==> config.mk <==
export PLATFORM = asap7
export DESIGN_NAME = timer_bus_if_flat
export DESIGN_NICKNAME = d
export VERILOG_FILES = /design/src/rtl/timer_bus_if_if.sv /design/src/rtl/timer_bus_if.sv /design/src/flat_wrapper.sv
export SDC_FILE = /design/constraint.sdc
export NUM_CORES = 1
export LEC_CHECK = 0
export BUFFER_PORTS_ARGS = -buffer_cell BUFx2_ASAP7_75t_R
export CORE_MARGIN = 1.2
export CORE_UTILIZATION = 40
export CORNER = WC
export CTS_BUF_LIST = BUFx4_ASAP7_75t_R BUFx8_ASAP7_75t_R
export DETAILED_ROUTE_END_ITERATION = 6
export PLACE_DENSITY = 0.78
export RECOVER_POWER = 25
export SKIP_LAST_GASP = 1
export SYNTH_ARGS = -nofsm -noshare
export SYNTH_HDL_FRONTEND = slang
export SYNTH_SLANG_ARGS = --single-unit
export TNS_END_PERCENT = 10
==> constraint.sdc <==
# times in ps, capacitances in fF
create_clock -name CLK -period 365 [get_ports CLK]
set_clock_uncertainty 5 [all_clocks]
set_input_delay 54.75 -clock CLK [delete_from_list [all_inputs] [get_ports CLK]]
set_output_delay 54.75 -clock CLK [all_outputs]
set_load 2 [all_outputs]
==> src/rtl/timer_bus_if_if.sv <==
// ---------------------------------------------------------------------------
// timer_bus_if_if
// Simple request/ready data bus between the core (master) and the machine
// timer register front-end (slave).
//   bus_req    master -> slave  access request
//   bus_we     master -> slave  1 = write, 0 = read
//   bus_addr   master -> slave  byte address
//   bus_wdata  master -> slave  write data
//   bus_ready  slave -> master  access accepted when bus_req & bus_ready
//   bus_rvalid slave -> master  read data valid (one-cycle pulse)
//   bus_rdata  slave -> master  read data
//   bus_err    slave -> master  illegal-address pulse
// ---------------------------------------------------------------------------
interface timer_bus_if_if;
    logic        bus_req;
    logic        bus_we;
    logic [4:0]  bus_addr;
    logic [31:0] bus_wdata;
    logic        bus_ready;
    logic        bus_rvalid;
    logic [31:0] bus_rdata;
    logic        bus_err;

    modport master (
        output bus_req, bus_we, bus_addr, bus_wdata,
        input  bus_ready, bus_rvalid, bus_rdata, bus_err
    );

    modport slave (
        input  bus_req, bus_we, bus_addr, bus_wdata,
        output bus_ready, bus_rvalid, bus_rdata, bus_err
    );
endinterface

==> src/rtl/timer_bus_if.sv <==
// ---------------------------------------------------------------------------
// timer_bus_if
// Memory-mapped register front-end for the machine timer.
//   - Bus writes become single-cycle write strobes toward the timer, with the
//     written data held stable until the next accepted write.
//   - 64-bit mtime reads are tear-free: reading MTIME_L latches the high word
//     into a shadow that MTIME_H returns.
//   - irq = tmr_int & ie.
//
// Ports:
//   CLK, RST_N       clock, asynchronous active-low reset
//   bus              timer_bus_if_if.slave (request/ready data bus)
//   tmr_en           timer count enable value
//   tmr_wr_en        strobe: timer samples tmr_en
//   tmr_wr_cmp_l/h   strobes: timer samples tmr_cmp_l / tmr_cmp_h
//   tmr_cmp_l/h      mtimecmp low / high word
//   tmr_mtime_l/h    mtime from the timer
//   tmr_int          timer compare interrupt
//   irq              gated interrupt toward the core
//
// Parameter SETTLE_CYC (1..15): idle strobe cycles after each pulse before
// bus_ready returns.
//
// Optional feature macro TIMER_BUS_IF_ATOMIC_CMP_EN: MTIMECMP_L writes only
// load a staging register; an MTIMECMP_H write commits both halves at once
// and pulses both compare strobes together.
//
// Address map (addr[4:2]): 0 MTIME_L (ro), 1 MTIME_H (ro, shadow),
// 2 MTIMECMP_L, 3 MTIMECMP_H, 4 CTRL {PEND(ro), IE, EN}.
// ---------------------------------------------------------------------------
module timer_bus_if #(
    parameter int unsigned SETTLE_CYC = 2
) (
    input  logic                 CLK,
    input  logic                 RST_N,
    timer_bus_if_if.slave        bus,
    output logic                 tmr_en,
    output logic                 tmr_wr_en,
    output logic                 tmr_wr_cmp_l,
    output logic                 tmr_wr_cmp_h,
    output logic [31:0]          tmr_cmp_l,
    output logic [31:0]          tmr_cmp_h,
    input  logic [31:0]          tmr_mtime_l,
    input  logic [31:0]          tmr_mtime_h,
    input  logic                 tmr_int,
    output logic                 irq
);

    typedef enum logic [1:0] {
        IDLE,
        PULSE,
        SETTLE
    } state_t;

    localparam logic [2:0] SEL_MTIME_L = 3'd0;
    localparam logic [2:0] SEL_MTIME_H = 3'd1;
    localparam logic [2:0] SEL_CMP_L   = 3'd2;
    localparam logic [2:0] SEL_CMP_H   = 3'd3;
    localparam logic [2:0] SEL_CTRL    = 3'd4;

    localparam logic [3:0] SETTLE_LOAD = 4'(SETTLE_CYC - 1);

    state_t      state;
    state_t      state_nxt;
    logic [3:0]  settle_cnt;
    logic        ie;
    logic [31:0] mtime_h_shadow;
    logic        rvalid;
    logic        err;
    logic [31:0] rdata;

    logic        accept;
    logic [2:0]  sel;
    logic        bad;
    logic        wr_ok;
    logic        rd_ok;
    logic        wr_busy;
    logic [31:0] read_val;

`ifdef TIMER_BUS_IF_ATOMIC_CMP_EN
    logic [31:0] cmp_stage;
`endif

    assign accept = bus.bus_req && (state == IDLE);
    assign sel    = bus.bus_addr[4:2];
    assign bad    = (bus.bus_addr[1:0] != 2'b00) || (sel > SEL_CTRL) ||
                    (bus.bus_we && (sel < SEL_CMP_L));
    assign wr_ok  = accept && bus.bus_we && !bad;
    assign rd_ok  = accept && !bus.bus_we && !bad;

    // Staged low-word writes in atomic mode strobe nothing, so they do not
    // occupy the bus.
`ifdef TIMER_BUS_IF_ATOMIC_CMP_EN
    assign wr_busy = wr_ok && (sel != SEL_CMP_L);
`else
    assign wr_busy = wr_ok;
`endif

    assign bus.bus_ready  = (state == IDLE);
    assign bus.bus_rvalid = rvalid;
    assign bus.bus_err    = err;
    assign bus.bus_rdata  = rdata;
    assign irq            = tmr_int & ie;

    always_comb begin
        read_val = '0;
        case (sel)
            SEL_MTIME_L: read_val = tmr_mtime_l;
            SEL_MTIME_H: read_val = mtime_h_shadow;
            SEL_CMP_L:   read_val = tmr_cmp_l;
            SEL_CMP_H:   read_val = tmr_cmp_h;
            SEL_CTRL:    read_val = {29'd0, tmr_int, ie, tmr_en};
            default:     read_val = '0;
        endcase
    end

    always_comb begin
        state_nxt = state;
        case (state)
            IDLE:    if (wr_busy) state_nxt = PULSE;
            PULSE:   state_nxt = SETTLE;
            SETTLE:  if (settle_cnt == 4'd0) state_nxt = IDLE;
            default: state_nxt = IDLE;
        endcase
    end

    always_ff @(posedge CLK or negedge RST_N) begin
        if (!RST_N) begin
            state <= IDLE;
        end else begin
            state <= state_nxt;
        end
    end

    // Counter is loaded while in PULSE so SETTLE lasts exactly SETTLE_CYC cycles.
    always_ff @(posedge CLK or negedge RST_N) begin
        if (!RST_N) begin
            settle_cnt <= '0;
        end else if (state == PULSE) begin
            settle_cnt <= SETTLE_LOAD;
        end else if ((state == SETTLE) && (settle_cnt != 4'd0)) begin
            settle_cnt <= settle_cnt - 4'd1;
        end
    end

    always_ff @(posedge CLK or negedge RST_N) begin
        if (!RST_N) begin
            tmr_en         <= 1'b0;
            ie             <= 1'b0;
            tmr_wr_en      <= 1'b0;
            tmr_wr_cmp_l   <= 1'b0;
            tmr_wr_cmp_h   <= 1'b0;
            tmr_cmp_l      <= '1;
            tmr_cmp_h      <= '1;
            mtime_h_shadow <= '0;
            rvalid         <= 1'b0;
            err            <= 1'b0;
            rdata          <= '0;
`ifdef TIMER_BUS_IF_ATOMIC_CMP_EN
            cmp_stage      <= '1;
`endif
        end else begin
            // Strobes are single-cycle; the following SETTLE window keeps
            // them from ever asserting on consecutive cycles.
            tmr_wr_en    <= 1'b0;
            tmr_wr_cmp_l <= 1'b0;
            tmr_wr_cmp_h <= 1'b0;
            rvalid       <= accept && !bus.bus_we;
            err          <= accept && bad;

            if (accept && bad && !bus.bus_we) begin
                rdata <= '0;
            end

            if (rd_ok) begin
                rdata <= read_val;
                if (sel == SEL_MTIME_L) begin
                    mtime_h_shadow <= tmr_mtime_h;
                end
            end

            if (wr_ok) begin
                case (sel)
                    SEL_CMP_L: begin
`ifdef TIMER_BUS_IF_ATOMIC_CMP_EN
                        cmp_stage    <= bus.bus_wdata;
`else
                        tmr_cmp_l    <= bus.bus_wdata;
                        tmr_wr_cmp_l <= 1'b1;
`endif
                    end
                    SEL_CMP_H: begin
                        tmr_cmp_h    <= bus.bus_wdata;
                        tmr_wr_cmp_h <= 1'b1;
`ifdef TIMER_BUS_IF_ATOMIC_CMP_EN
                        tmr_cmp_l    <= cmp_stage;
                        tmr_wr_cmp_l <= 1'b1;
`endif
                    end
                    SEL_CTRL: begin
                        tmr_en    <= bus.bus_wdata[0];
                        ie        <= bus.bus_wdata[1];
                        tmr_wr_en <= 1'b1;
                    end
                    default: ;
                endcase
            end
        end
    end

endmodule

==> src/flat_wrapper.sv <==
// flat-port wrapper written by rule: the top's interface ports become plain ports
module timer_bus_if_flat 
#(
    parameter int unsigned SETTLE_CYC = 2
)
  (CLK, RST_N, tmr_en, tmr_wr_en, tmr_wr_cmp_l, tmr_wr_cmp_h, tmr_cmp_l, tmr_cmp_h, tmr_mtime_l, tmr_mtime_h, tmr_int, irq, bus_bus_req, bus_bus_we, bus_bus_addr, bus_bus_wdata, bus_bus_ready, bus_bus_rvalid, bus_bus_rdata, bus_bus_err);
  timer_bus_if_if bus_i ();
  input  logic CLK;
  input  logic RST_N;
  output logic tmr_en;
  output logic tmr_wr_en;
  output logic tmr_wr_cmp_l;
  output logic tmr_wr_cmp_h;
  output logic [31:0] tmr_cmp_l;
  output logic [31:0] tmr_cmp_h;
  input  logic [31:0] tmr_mtime_l;
  input  logic [31:0] tmr_mtime_h;
  input  logic tmr_int;
  output logic irq;
  input wire logic [$bits(bus_i.bus_req)-1:0] bus_bus_req;
  input wire logic [$bits(bus_i.bus_we)-1:0] bus_bus_we;
  input wire logic [$bits(bus_i.bus_addr)-1:0] bus_bus_addr;
  input wire logic [$bits(bus_i.bus_wdata)-1:0] bus_bus_wdata;
  output wire logic [$bits(bus_i.bus_ready)-1:0] bus_bus_ready;
  output wire logic [$bits(bus_i.bus_rvalid)-1:0] bus_bus_rvalid;
  output wire logic [$bits(bus_i.bus_rdata)-1:0] bus_bus_rdata;
  output wire logic [$bits(bus_i.bus_err)-1:0] bus_bus_err;
  assign bus_i.bus_req = bus_bus_req;
  assign bus_i.bus_we = bus_bus_we;
  assign bus_i.bus_addr = bus_bus_addr;
  assign bus_i.bus_wdata = bus_bus_wdata;
  assign bus_bus_ready = bus_i.bus_ready;
  assign bus_bus_rvalid = bus_i.bus_rvalid;
  assign bus_bus_rdata = bus_i.bus_rdata;
  assign bus_bus_err = bus_i.bus_err;
  timer_bus_if #(.SETTLE_CYC(SETTLE_CYC)) u_core (.CLK(CLK), .RST_N(RST_N), .bus(bus_i), .tmr_en(tmr_en), .tmr_wr_en(tmr_wr_en), .tmr_wr_cmp_l(tmr_wr_cmp_l), .tmr_wr_cmp_h(tmr_wr_cmp_h), .tmr_cmp_l(tmr_cmp_l), .tmr_cmp_h(tmr_cmp_h), .tmr_mtime_l(tmr_mtime_l), .tmr_mtime_h(tmr_mtime_h), .tmr_int(tmr_int), .irq(irq));
endmodule
Yosys cells after proc, flatten, opt, wreduce, memory -nomap -nowiden
Index checks and enable logic that the tools add are counted.
Operators by class
  $add $sub $neg: 1
  multipliers: 0
  divide/modulo/power cells: 0
  magnitude comparators: 2
  equal/unequal tests: 8
  shifts and indexed selects: 0
  muxes and demuxes: 14
  bitwise operators: 1
  reduce and logical (&&, ||, !) cells: 25
Operators by type and width (count)
  $pmux W32 S5: 1
  $mux W32: 2
  $reduce_and A2 Y1: 5
  $logic_and A1 B1 Y1: 9
  $mux W4: 2
  $eq A3 B2 Y1 const B: 2
  $mux W1: 6
  $pmux W2 S3: 1
  $reduce_bool A2 Y1: 3
  $logic_not A4 Y1: 1
  $mux W2: 2
  $ne A2 B1 Y1 const B: 2
  $reduce_bool A4 Y1: 1
  $sub A4 B1 Y4 const B: 1
  $eq A3 B1 Y1 const B: 1
  $eq A3 B3 Y1 const B: 1
  $gt A3 B3 Y1 const B: 1
  $logic_not A3 Y1: 1
  $lt A3 B2 Y1 const B: 1
  $eq A2 B1 Y1 const B: 1
  $eq A2 B2 Y1 const B: 1
  $logic_not A1 Y1: 2
  $logic_not A2 Y1: 1
  $logic_or A1 B1 Y1: 2
  $and A1 B1 Y1: 1
Word-level totals
  flip-flop bits (word level): 141
  latch bits: 0
  RAM bits: 0
  ROM bits: 0
  input bits: 106
  output and inout bits: 104
  word-level logic and storage cells: 64
  memories: 0

Longest topological paths before layout
Gate-level depths: netlist (run 1).
  depth in word-level cells: 7
  depth in mapped cells: 7
  mapped depth without buffers: 5

Worst setup path before layout (run 1)
No wires, ideal clock.
  kind: reg-to-reg
  start point: register u_core.state[1]
  end point: register u_core.tmr_cmp_l[2]
  library setup time: 34.2 ps
  arrival time: 359.0 ps
  required time: 325.8 ps
  setup slack: -33.2 ps
  stages on the path, launching flop included: 8
  buffers on the path: 2
  period minus slack after synthesis: 398.2 ps
  path through: DFFASRHQNx1 BUFx4f NAND3x2 OR5x1 AO211x2 INVx2 BUFx3 OA21x2
Between the ends
  cells in the longest elaborated chain, start to end: 5
Ends and longest elaborated chain
  start: declaration: RTL line timer_bus_if.sv:63  | state_t state;
  start signal: assignment: RTL line timer_bus_if.sv:131  | state <= state_nxt;
  $logic_not A2 Y1: RTL line timer_bus_if.sv:84  | assign accept = bus.bus_req && (state == IDLE);
  $logic_and A1 B1 Y1: RTL line timer_bus_if.sv:84
  $logic_and A1 B1 Y1 (2 in a row): RTL line timer_bus_if.sv:88  | assign wr_ok = accept && bus.bus_we && !bad;
  $reduce_and A2 Y1 (no line)
  end signal: assignment: RTL line timer_bus_if.sv:188  | tmr_cmp_l <= bus.bus_wdata;
  end: declaration: RTL line timer_bus_if.sv:41  | output logic [31:0] tmr_cmp_l,
Every way passes these cells.
A chain may end at the register's enable or synchronous reset.

Worst setup path in the final report (run 1)
  start point: register u_core.state[1]
  end point: register u_core.mtime_h_shadow[3]
Between the ends
  cells in the longest elaborated chain, start to end: 5
Ends and longest elaborated chain
  $logic_not A2 Y1: RTL line timer_bus_if.sv:84
  $logic_and A1 B1 Y1: RTL line timer_bus_if.sv:84
  $logic_and A1 B1 Y1 (2 in a row): RTL line timer_bus_if.sv:89  | assign rd_ok = accept && !bus.bus_we && !bad;
  $reduce_and A2 Y1 (no line)
  end signal: assignment: RTL line timer_bus_if.sv:178  | mtime_h_shadow <= tmr_mtime_h;
  end: declaration: RTL line timer_bus_if.sv:67  | logic [31:0] mtime_h_shadow;
Every way passes these cells.

==> impl_results.md, run 1 <==
* Status: finished, violations left
* Failing checks: negative setup slack
* Worst Path Arrival at ~480 ps
* Worst-margin pin slew at between 200 and 300 ps
* Cell area power density at 6090 mW/mm^2
* Crit path max fanout at 6
* Largest net degree at the start of global routing at 33
* FMAX at 2470 MHz
* Worst r2r dst: u_core.mtime_h_shadow[3]
* Area leader, netlist: DFFASRHQNx1
* Final worst slack at -40.4 ps
* Leading cell type by number of instances after synthesis: DFFASRHQNx1
* Netlist cell types at 34
* Place WS at -38.9 ps
* Synth Warn # at 1
* Htree depth at 4
* Final Wtd Congestion at ~0.55
* Final WL at 2.94 mm
* Rel. slew slack at 0.144
* WL/cell at 2.10 um
* Share of cells above drive strength 1 at 0.513
* GR Util All Layers at 0.101
* Endpoints failing setup at between 100 and 150
* Critical path data required time at around 440 ps
* Yosys top cell area share at 0.500
* FF-to-FF path depth at 7
* Max stage delay on crit path at about 95 ps
* Tightest Hold Check Type: input port to flop
* P_leak at about 1700 nW
* Inserted Clock Buffers at 17
* Crit path cell chain: BUFx3 > NAND3x2 > OR4x1 > OR2x2 > BUFx6f > NAND2x1 > OA21x2
* 1st-iter DRT viols at roughly 120
* Vias per Instance at 6.43
* Post-synthesis cell count at 767
* Ports at 210
* CTS tree: done
* Nets at about 1400
* WS Path Type: flop to flop
* Min-delay src: bus_bus_we
* Die Span X at approximately 19 um
* Clock sink count at roughly 140
* Clock Pin Slew Worst Setup and Hold Paths at approximately 26 ps
* MaxCap Viol Count at 0
* FF-to-FF Start: u_core.state[1]
* Placeable Area at about 260 um^2
* Synth Cell Area at about 110 um^2
* Crit path time final at 405 ps
* RSZ-0062 raised after global routing: true
* Initial DRT Pass Iterations at 4
* Die H at around 19 um
* Post-route DRC at 0
* Vias at around 9000
* Synth cell count leaders: DFFASRHQNx1, INVx1, AO21x1
* Vias in the first global route at 8427
* Slowest CP cell: DFFASRHQNx1
* Dominant synthesized flop cell: DFFASRHQNx1
* Detailed Place HPWL at between 2 and 2.5 mm
* Ys async rst share at 1.00
* I/O Buffers at 209
* Startpoint type of the worst setup path: flop
* Final hold vios at 0
* Hold-critical path endpoint: u_core.tmr_wr_cmp_h
* DRT antenna net count at 0
* Syn-to-layout area delta at 38.2%
* Ant diodes at 0
* Register-to-Register Setup Slack at -40 ps
* Maximum VDD drop at 3050 uV
* M3 wire length at between 1 and 1.5 mm
* GRT overflow at 0
* Syn avg cell area at ~0.14 um^2
* Wl on M2 at approximately 970 um
* M4 wire len at roughly 420 um
* Row count at between 50 and 60
* Worst Setup End Kind: flop
* Dominant cells by area after synthesis: DFFASRHQNx1, AO21x1, OA21x2, AND2x2, INVx1
* First-pass GRT wire length at 4.46 mm
* Initial Util at 0.413
* Final period util at 1.11
* Root Driver: BUFx4
* Total die area at about 350 um^2
* WHS Path Cells at 3
* Clk Latency, worst-skew pair at between 100 and 150 ps
* Slew Limit Fails at 0
* Setup crit start: u_core.state[1]
* Clock Path Buffers at 2
* Fin util at 0.571
* Seq/Total Area, Yosys at 0.500
* #FFs+latches synth at between 100 and 150
==> per-layer routing <==
layer / vias up / global-route usage / part of all wire
M1: 3354 / - / -
M2: 4825 / 0.225 / 0.33
M3: 721 / 0.207 / 0.49
M4: 121 / 0.0363 / 0.14
M5: 0 / 0.0286 / 0.042
M6: 0 / 0 / 0
M7: - / 0 / 0
==> repair_timing <==
item                       in CTS  in global routing
hold endpoints to repair      147                  2
setup endpoints to repair     127                133
pin swaps                       1                  3
setup buffers                   4                  5
hold buffers                  118                  2
==> worst max path at each step <==
| stage | to | slack [ps] | cells after the start |
|---|---|---|---|
| 2_1_floorplan | u_core.tmr_cmp_l[2] | -16 | 7 |
| 3_3_place_gp | u_core.bus.bus_rdata[28] | -39 | 7 |
| 3_5_place_dp | u_core.bus.bus_rdata[28] | -39 | 7 |
| 4_1_cts | u_core.mtime_h_shadow[4] | -42 | 7 |
| 5_1_grt | bus_bus_ready | -50 | 3 |
| 6_report | u_core.mtime_h_shadow[3] | -40 | 7 |
==> critical path: cells and delay by family, from the launching register on <==
| family | cells | cell delay (ps) |
|---|---|---|
| compound gates | 1 | 35 |
| buf+inv | 2 | 76 |
| flops | 1 | 95 |
| simple gates | 4 | 160 |
==> cells in the final DEF, fill, tap and decap left out, types with 2 or more instances in the layout <==
master	n
BUFx2	364
DFFASRHQNx1	141
TIEHIx1	141
INVx1	129
AO21x1	87
AND2x2	73
OA21x2	63
NOR2x1	45
OA211x2	44
NAND2x1	35
OR2x2	35
BUFx6f	21
BUFx8	16
BUFx3	12
AO32x1	10
OAI22x1	7
AO221x1	7
INVx2	5
INVx3	4
OR3x1	4
INVx4	4
INVx6	4
AND3x1	3
NOR2x2	3
AND5x1	3
NAND2x2	3
AO22x1	3
OAI21x1	3
OR4x1	2
OR5x1	2
AND4x1	2
OA33x2	2
==> flip-flops by register name (all words and copies together), names as in the netlist <==
signal / flops
u_core.tmr_wr_cmp_l: 1
u_core.tmr_cmp_l: 32
u_core.bus.bus_rvalid: 1
u_core.tmr_wr_cmp_h: 1
u_core.mtime_h_shadow: 32
u_core.state: 2
u_core.bus.bus_err: 1
u_core.tmr_cmp_h: 32
u_core.tmr_en: 1
u_core.settle_cnt: 4
u_core.bus.bus_rdata: 32
u_core.ie: 1
u_core.tmr_wr_en: 1
==> report_power, final <==
group / internal, W / switching (W) / total, W
Sequential: 0.000324 / 0.0000307 / 0.000355
Clock: 0.000138 / 0.000153 / 0.000291
Combinational: 0.000130 / 0.000121 / 0.000252
Total: 0.000592 / 0.000305 / 0.000899
==> kinds of logic (layout without fill, tap and decap cells) <==
group | after synthesis | after routing | synth area share
AOI/OAI and AO/OA | 229 | 229 | 0.224
and+or+nand+nor | 211 | 211 | 0.179
adders and majority gates | 1 | 1 | 0.00123
other | 1 | 141 | 0.000409
DFF | 141 | 141 | 0.500
buffers and inverters | 184 | 563 | 0.0950
==> final cells by class <==
class,instances,area (um^2)
flip-flops and latches,141,53.5
clock buffers,17,2.90
repair buffers,398,30.8
multi-input cells,441,43.3
clock inverters,15,1.82
inverters,133,5.89
fillers,1327,111
tie cells,141,6.17
well taps,118,3.44
==> metrics by stage <==
step	hold WS [ps]	area (um^2)	TNS [ps]	std cells	power, W
after floorplan	6.91	114	-1486	907	0.000510
after global routing	0.595	148	-4438	1404	0.000929
after global placement	80.4	134	-2450	1243	0.000593
after detailed placement	81.1	134	-2563	1243	0.000595
final	7.64	148	-2930	1404	0.000899
after CTS	2.11	147	-2746	1397	0.000900
Power figures use the tool's default switching activity.
==> run 2, diff against run 1 <==
- RECOVER_POWER: 25 -> default
==> run 2 against run 1 <==
Against the previous run: the run still ends with negative setup slack unresolved; non-clock buffer count is the same; sequential power is essentially flat; core utilization grew 0.14 points; routed wire length grew 0.14%; first-iteration DRC count shrank 9.2%.
==> impl_results.md, run 2 (same netlist as run 1, synthesis figures left out) <==
* Hold-critical path endpoint: u_core.tmr_wr_cmp_h
* Most common cell after layout, fill and taps aside: BUFx2
* Initial DRT Pass Iterations at 4 (unchanged)
* Switching pwr at 0.000305 W (about the same)
* FMAX at 2470 MHz (about the same)
* Post-route insts no fill at 1404 (unchanged)
* Final worst slack at -40.6 ps (-0.153 ps)
* Clock sink count at 141 (unchanged)
* Min-delay src: bus_bus_we
* Total die area at 351 um^2 (unchanged)
* Power, Total at 0.000900 W (about the same)
* Critical path data required time at 442 ps (about the same)
* Worst Setup End Kind: flop
* Nets at 1379 (unchanged)
* Rel. slew slack at 0.671 (+0.527)
* Final hold vios at 0 (unchanged)
* MaxCap Viol Count at 0 (unchanged)
* Crit path max fanout at 6 (unchanged)
* Die H at 18.7 um (unchanged)
* Placed insts at 1243 (unchanged)
* Placeable Area at 259 um^2 (unchanged)
* WHS Path Cells at 3 (unchanged)
* Hold slack at 7.47 ps (-0.164 ps)
* I/O Buffers at 209 (unchanged)
* Maximum VDD drop at 3050 uV (about the same)
* P_leak at 1680 nW (+0.54%)
* Place WS at -38.9 ps (unchanged)
* Clock Path Buffers at 2 (unchanged)
* WL/cell at 2.10 um (+0.14%)
* Worst-margin pin slew at 105 ps (-169 ps)
* Endpoints failing setup at 125 (-0.79%)
* Syn-to-layout area delta at 38.6%
* Share of cells above drive strength 1 at 0.513 (unchanged)
* Status: finished, violations left
* Ports at 210 (unchanged)
* Worst Path Arrival at 483 ps (about the same)
* Vias per Instance at 6.40 (-0.32%)
* GRT overflow at 0 (unchanged)
* Final period util at 1.11 (about the same)
* Tightest Hold Check Type: input port to flop
* DRT antenna net count at 0 (unchanged)
* Register-to-Register Setup Slack at -41 ps (about the same)
* GR Util All Layers at 0.101 (unchanged)
* Ant diodes at 0 (unchanged)
* Comb pwr share at 0.282 (about the same)
* Vias in the first global route at 8427 (unchanged)
* Crit path time final at 406 ps (+0.153 ps)
* Root Driver: BUFx4
* Failing checks: negative setup slack
* First-pass GRT wire length at 4.46 mm (unchanged)
* Die Span X at 18.7 um (unchanged)
* FF-to-FF Start: u_core.state[1]
* Fillers at 1320 (-0.53%)
* Sequential power share at 0.395 (about the same)
* Final Wtd Congestion at 0.548 (unchanged)
* Inserted Clock Buffers at 17 (unchanged)
* Clock Pin Slew Worst Setup and Hold Paths at 26 ps (about the same)
* Final WL at 2.95 mm (+0.14%)
* Detailed Place HPWL at 2.16 mm (unchanged)
* Row count at 59 (unchanged)
* Switching Share at 0.339 (about the same)
* Post-route DRC at 0 (unchanged)
* Worst r2r dst: u_core.mtime_h_shadow[3]
* Post-route cell area at 148 um^2 (+0.24%)
* Cell area power density at 6080 mW/mm^2 (-0.14%)
* 1st-iter DRT viols at 108 (-9.2%)
* Vias at 8992 (-0.32%)
* Int Power at 0.000593 W (+0.14%)
* Initial Util at 0.413 (unchanged)
* Most frequent cells in the layout: BUFx2, DFFASRHQNx1, TIEHIx1, INVx1, AO21x1
* Slew Limit Fails at 0 (unchanged)
* Startpoint type of the worst setup path: flop
* RSZ-0062 raised after global routing: true
* Clk Latency, worst-skew pair at 116 ps (about the same)
* FF-to-FF path depth at 7 (unchanged)
* WS Path Type: flop to flop
* Post-DP Area at 134 um^2 (unchanged)
* Htree depth at 4 (unchanged)
* Clock network power share at 0.324 (about the same)
* Largest net degree at the start of global routing at 33 (unchanged)
* CTS tree: done
==> run 2: cell count changes in the layout (fill, tap and decap cells not counted) <==
cell / previous run / this run
BUFx2: 364 / 358
BUFx5: 1 / 3
BUFx6f: 21 / 23
BUFx3: 12 / 13
BUFx8: 16 / 17
==> run 2: stage by stage <==
stage | utilization | TNS, ps
CTS | 0.569 | -2746
detailed placement | 0.516 | -2563
global route | 0.572 | -4409
floorplan | - | -1486
global placement | 0.516 | -2450
finish | 0.572 | -2933
==> run 2: cell type report <==
type,count,area [um^2],area share
Sequential cell,141,53.5,0.361
Inverter,133,5.89,0.0398
Timing Repair Buffer,398,31.1,0.210
Tie cell,141,6.17,0.0417
Clock buffer,17,2.90,0.0196
Clock inverter,15,1.82,0.0123
Multi-Input combinational cell,441,43.3,0.292
Tap cell,118,3.44,0.0232
==> run 2: power groups by stage <==
stage / combinational (W) / sequential, W / clock (W)
floorplan: 0.000153 / 0.000357 / 0
global placement: 0.000232 / 0.000361 / 0
detailed placement: 0.000234 / 0.000362 / 0
CTS: 0.000252 / 0.000355 / 0.000293
global route: 0.000267 / 0.000358 / 0.000305
finish: 0.000253 / 0.000355 / 0.000291
==> run 2: routing by layer <==
layer,part of all wire,global-route usage,wire length [um]
M7,0,0,0
M6,0,0,0
M5,0.042,0.0286,125
M4,0.14,0.0363,408
M3,0.49,0.207,1430
M2,0.33,0.225,981
==> run 2: worst max-delay path by stage <==
stage | start | end | slack [ps] | depth (start not counted)
finish | u_core.state[1] | u_core.mtime_h_shadow[3] | -41 | 7
global placement | u_core.state[0] | u_core.bus.bus_rdata[28] | -39 | 7
detailed placement | u_core.state[0] | u_core.bus.bus_rdata[28] | -39 | 7
floorplan | u_core.state[0] | u_core.tmr_cmp_l[2] | -16 | 7
global route | u_core.state[1] | bus_bus_ready | -50 | 3
CTS | u_core.state[1] | u_core.mtime_h_shadow[4] | -42 | 7
==> run 2: critical path, cell delays in order (launching register included) <==
cell         delay, ps
DFFASRHQNx1         95
BUFx3               39
NAND3x2             17
OR4x1               70
OR2x2               56
BUFx6f              37
NAND2x1             16
OA21x2              35
==> run 2: repair_timing <==
item	CTS	global route
endpoints found under the setup margin	127	133
pin swaps	1	3
setup buffers	4	5
hold buffers	118	2
gates cloned	0	0
hold endpoints to repair	147	2
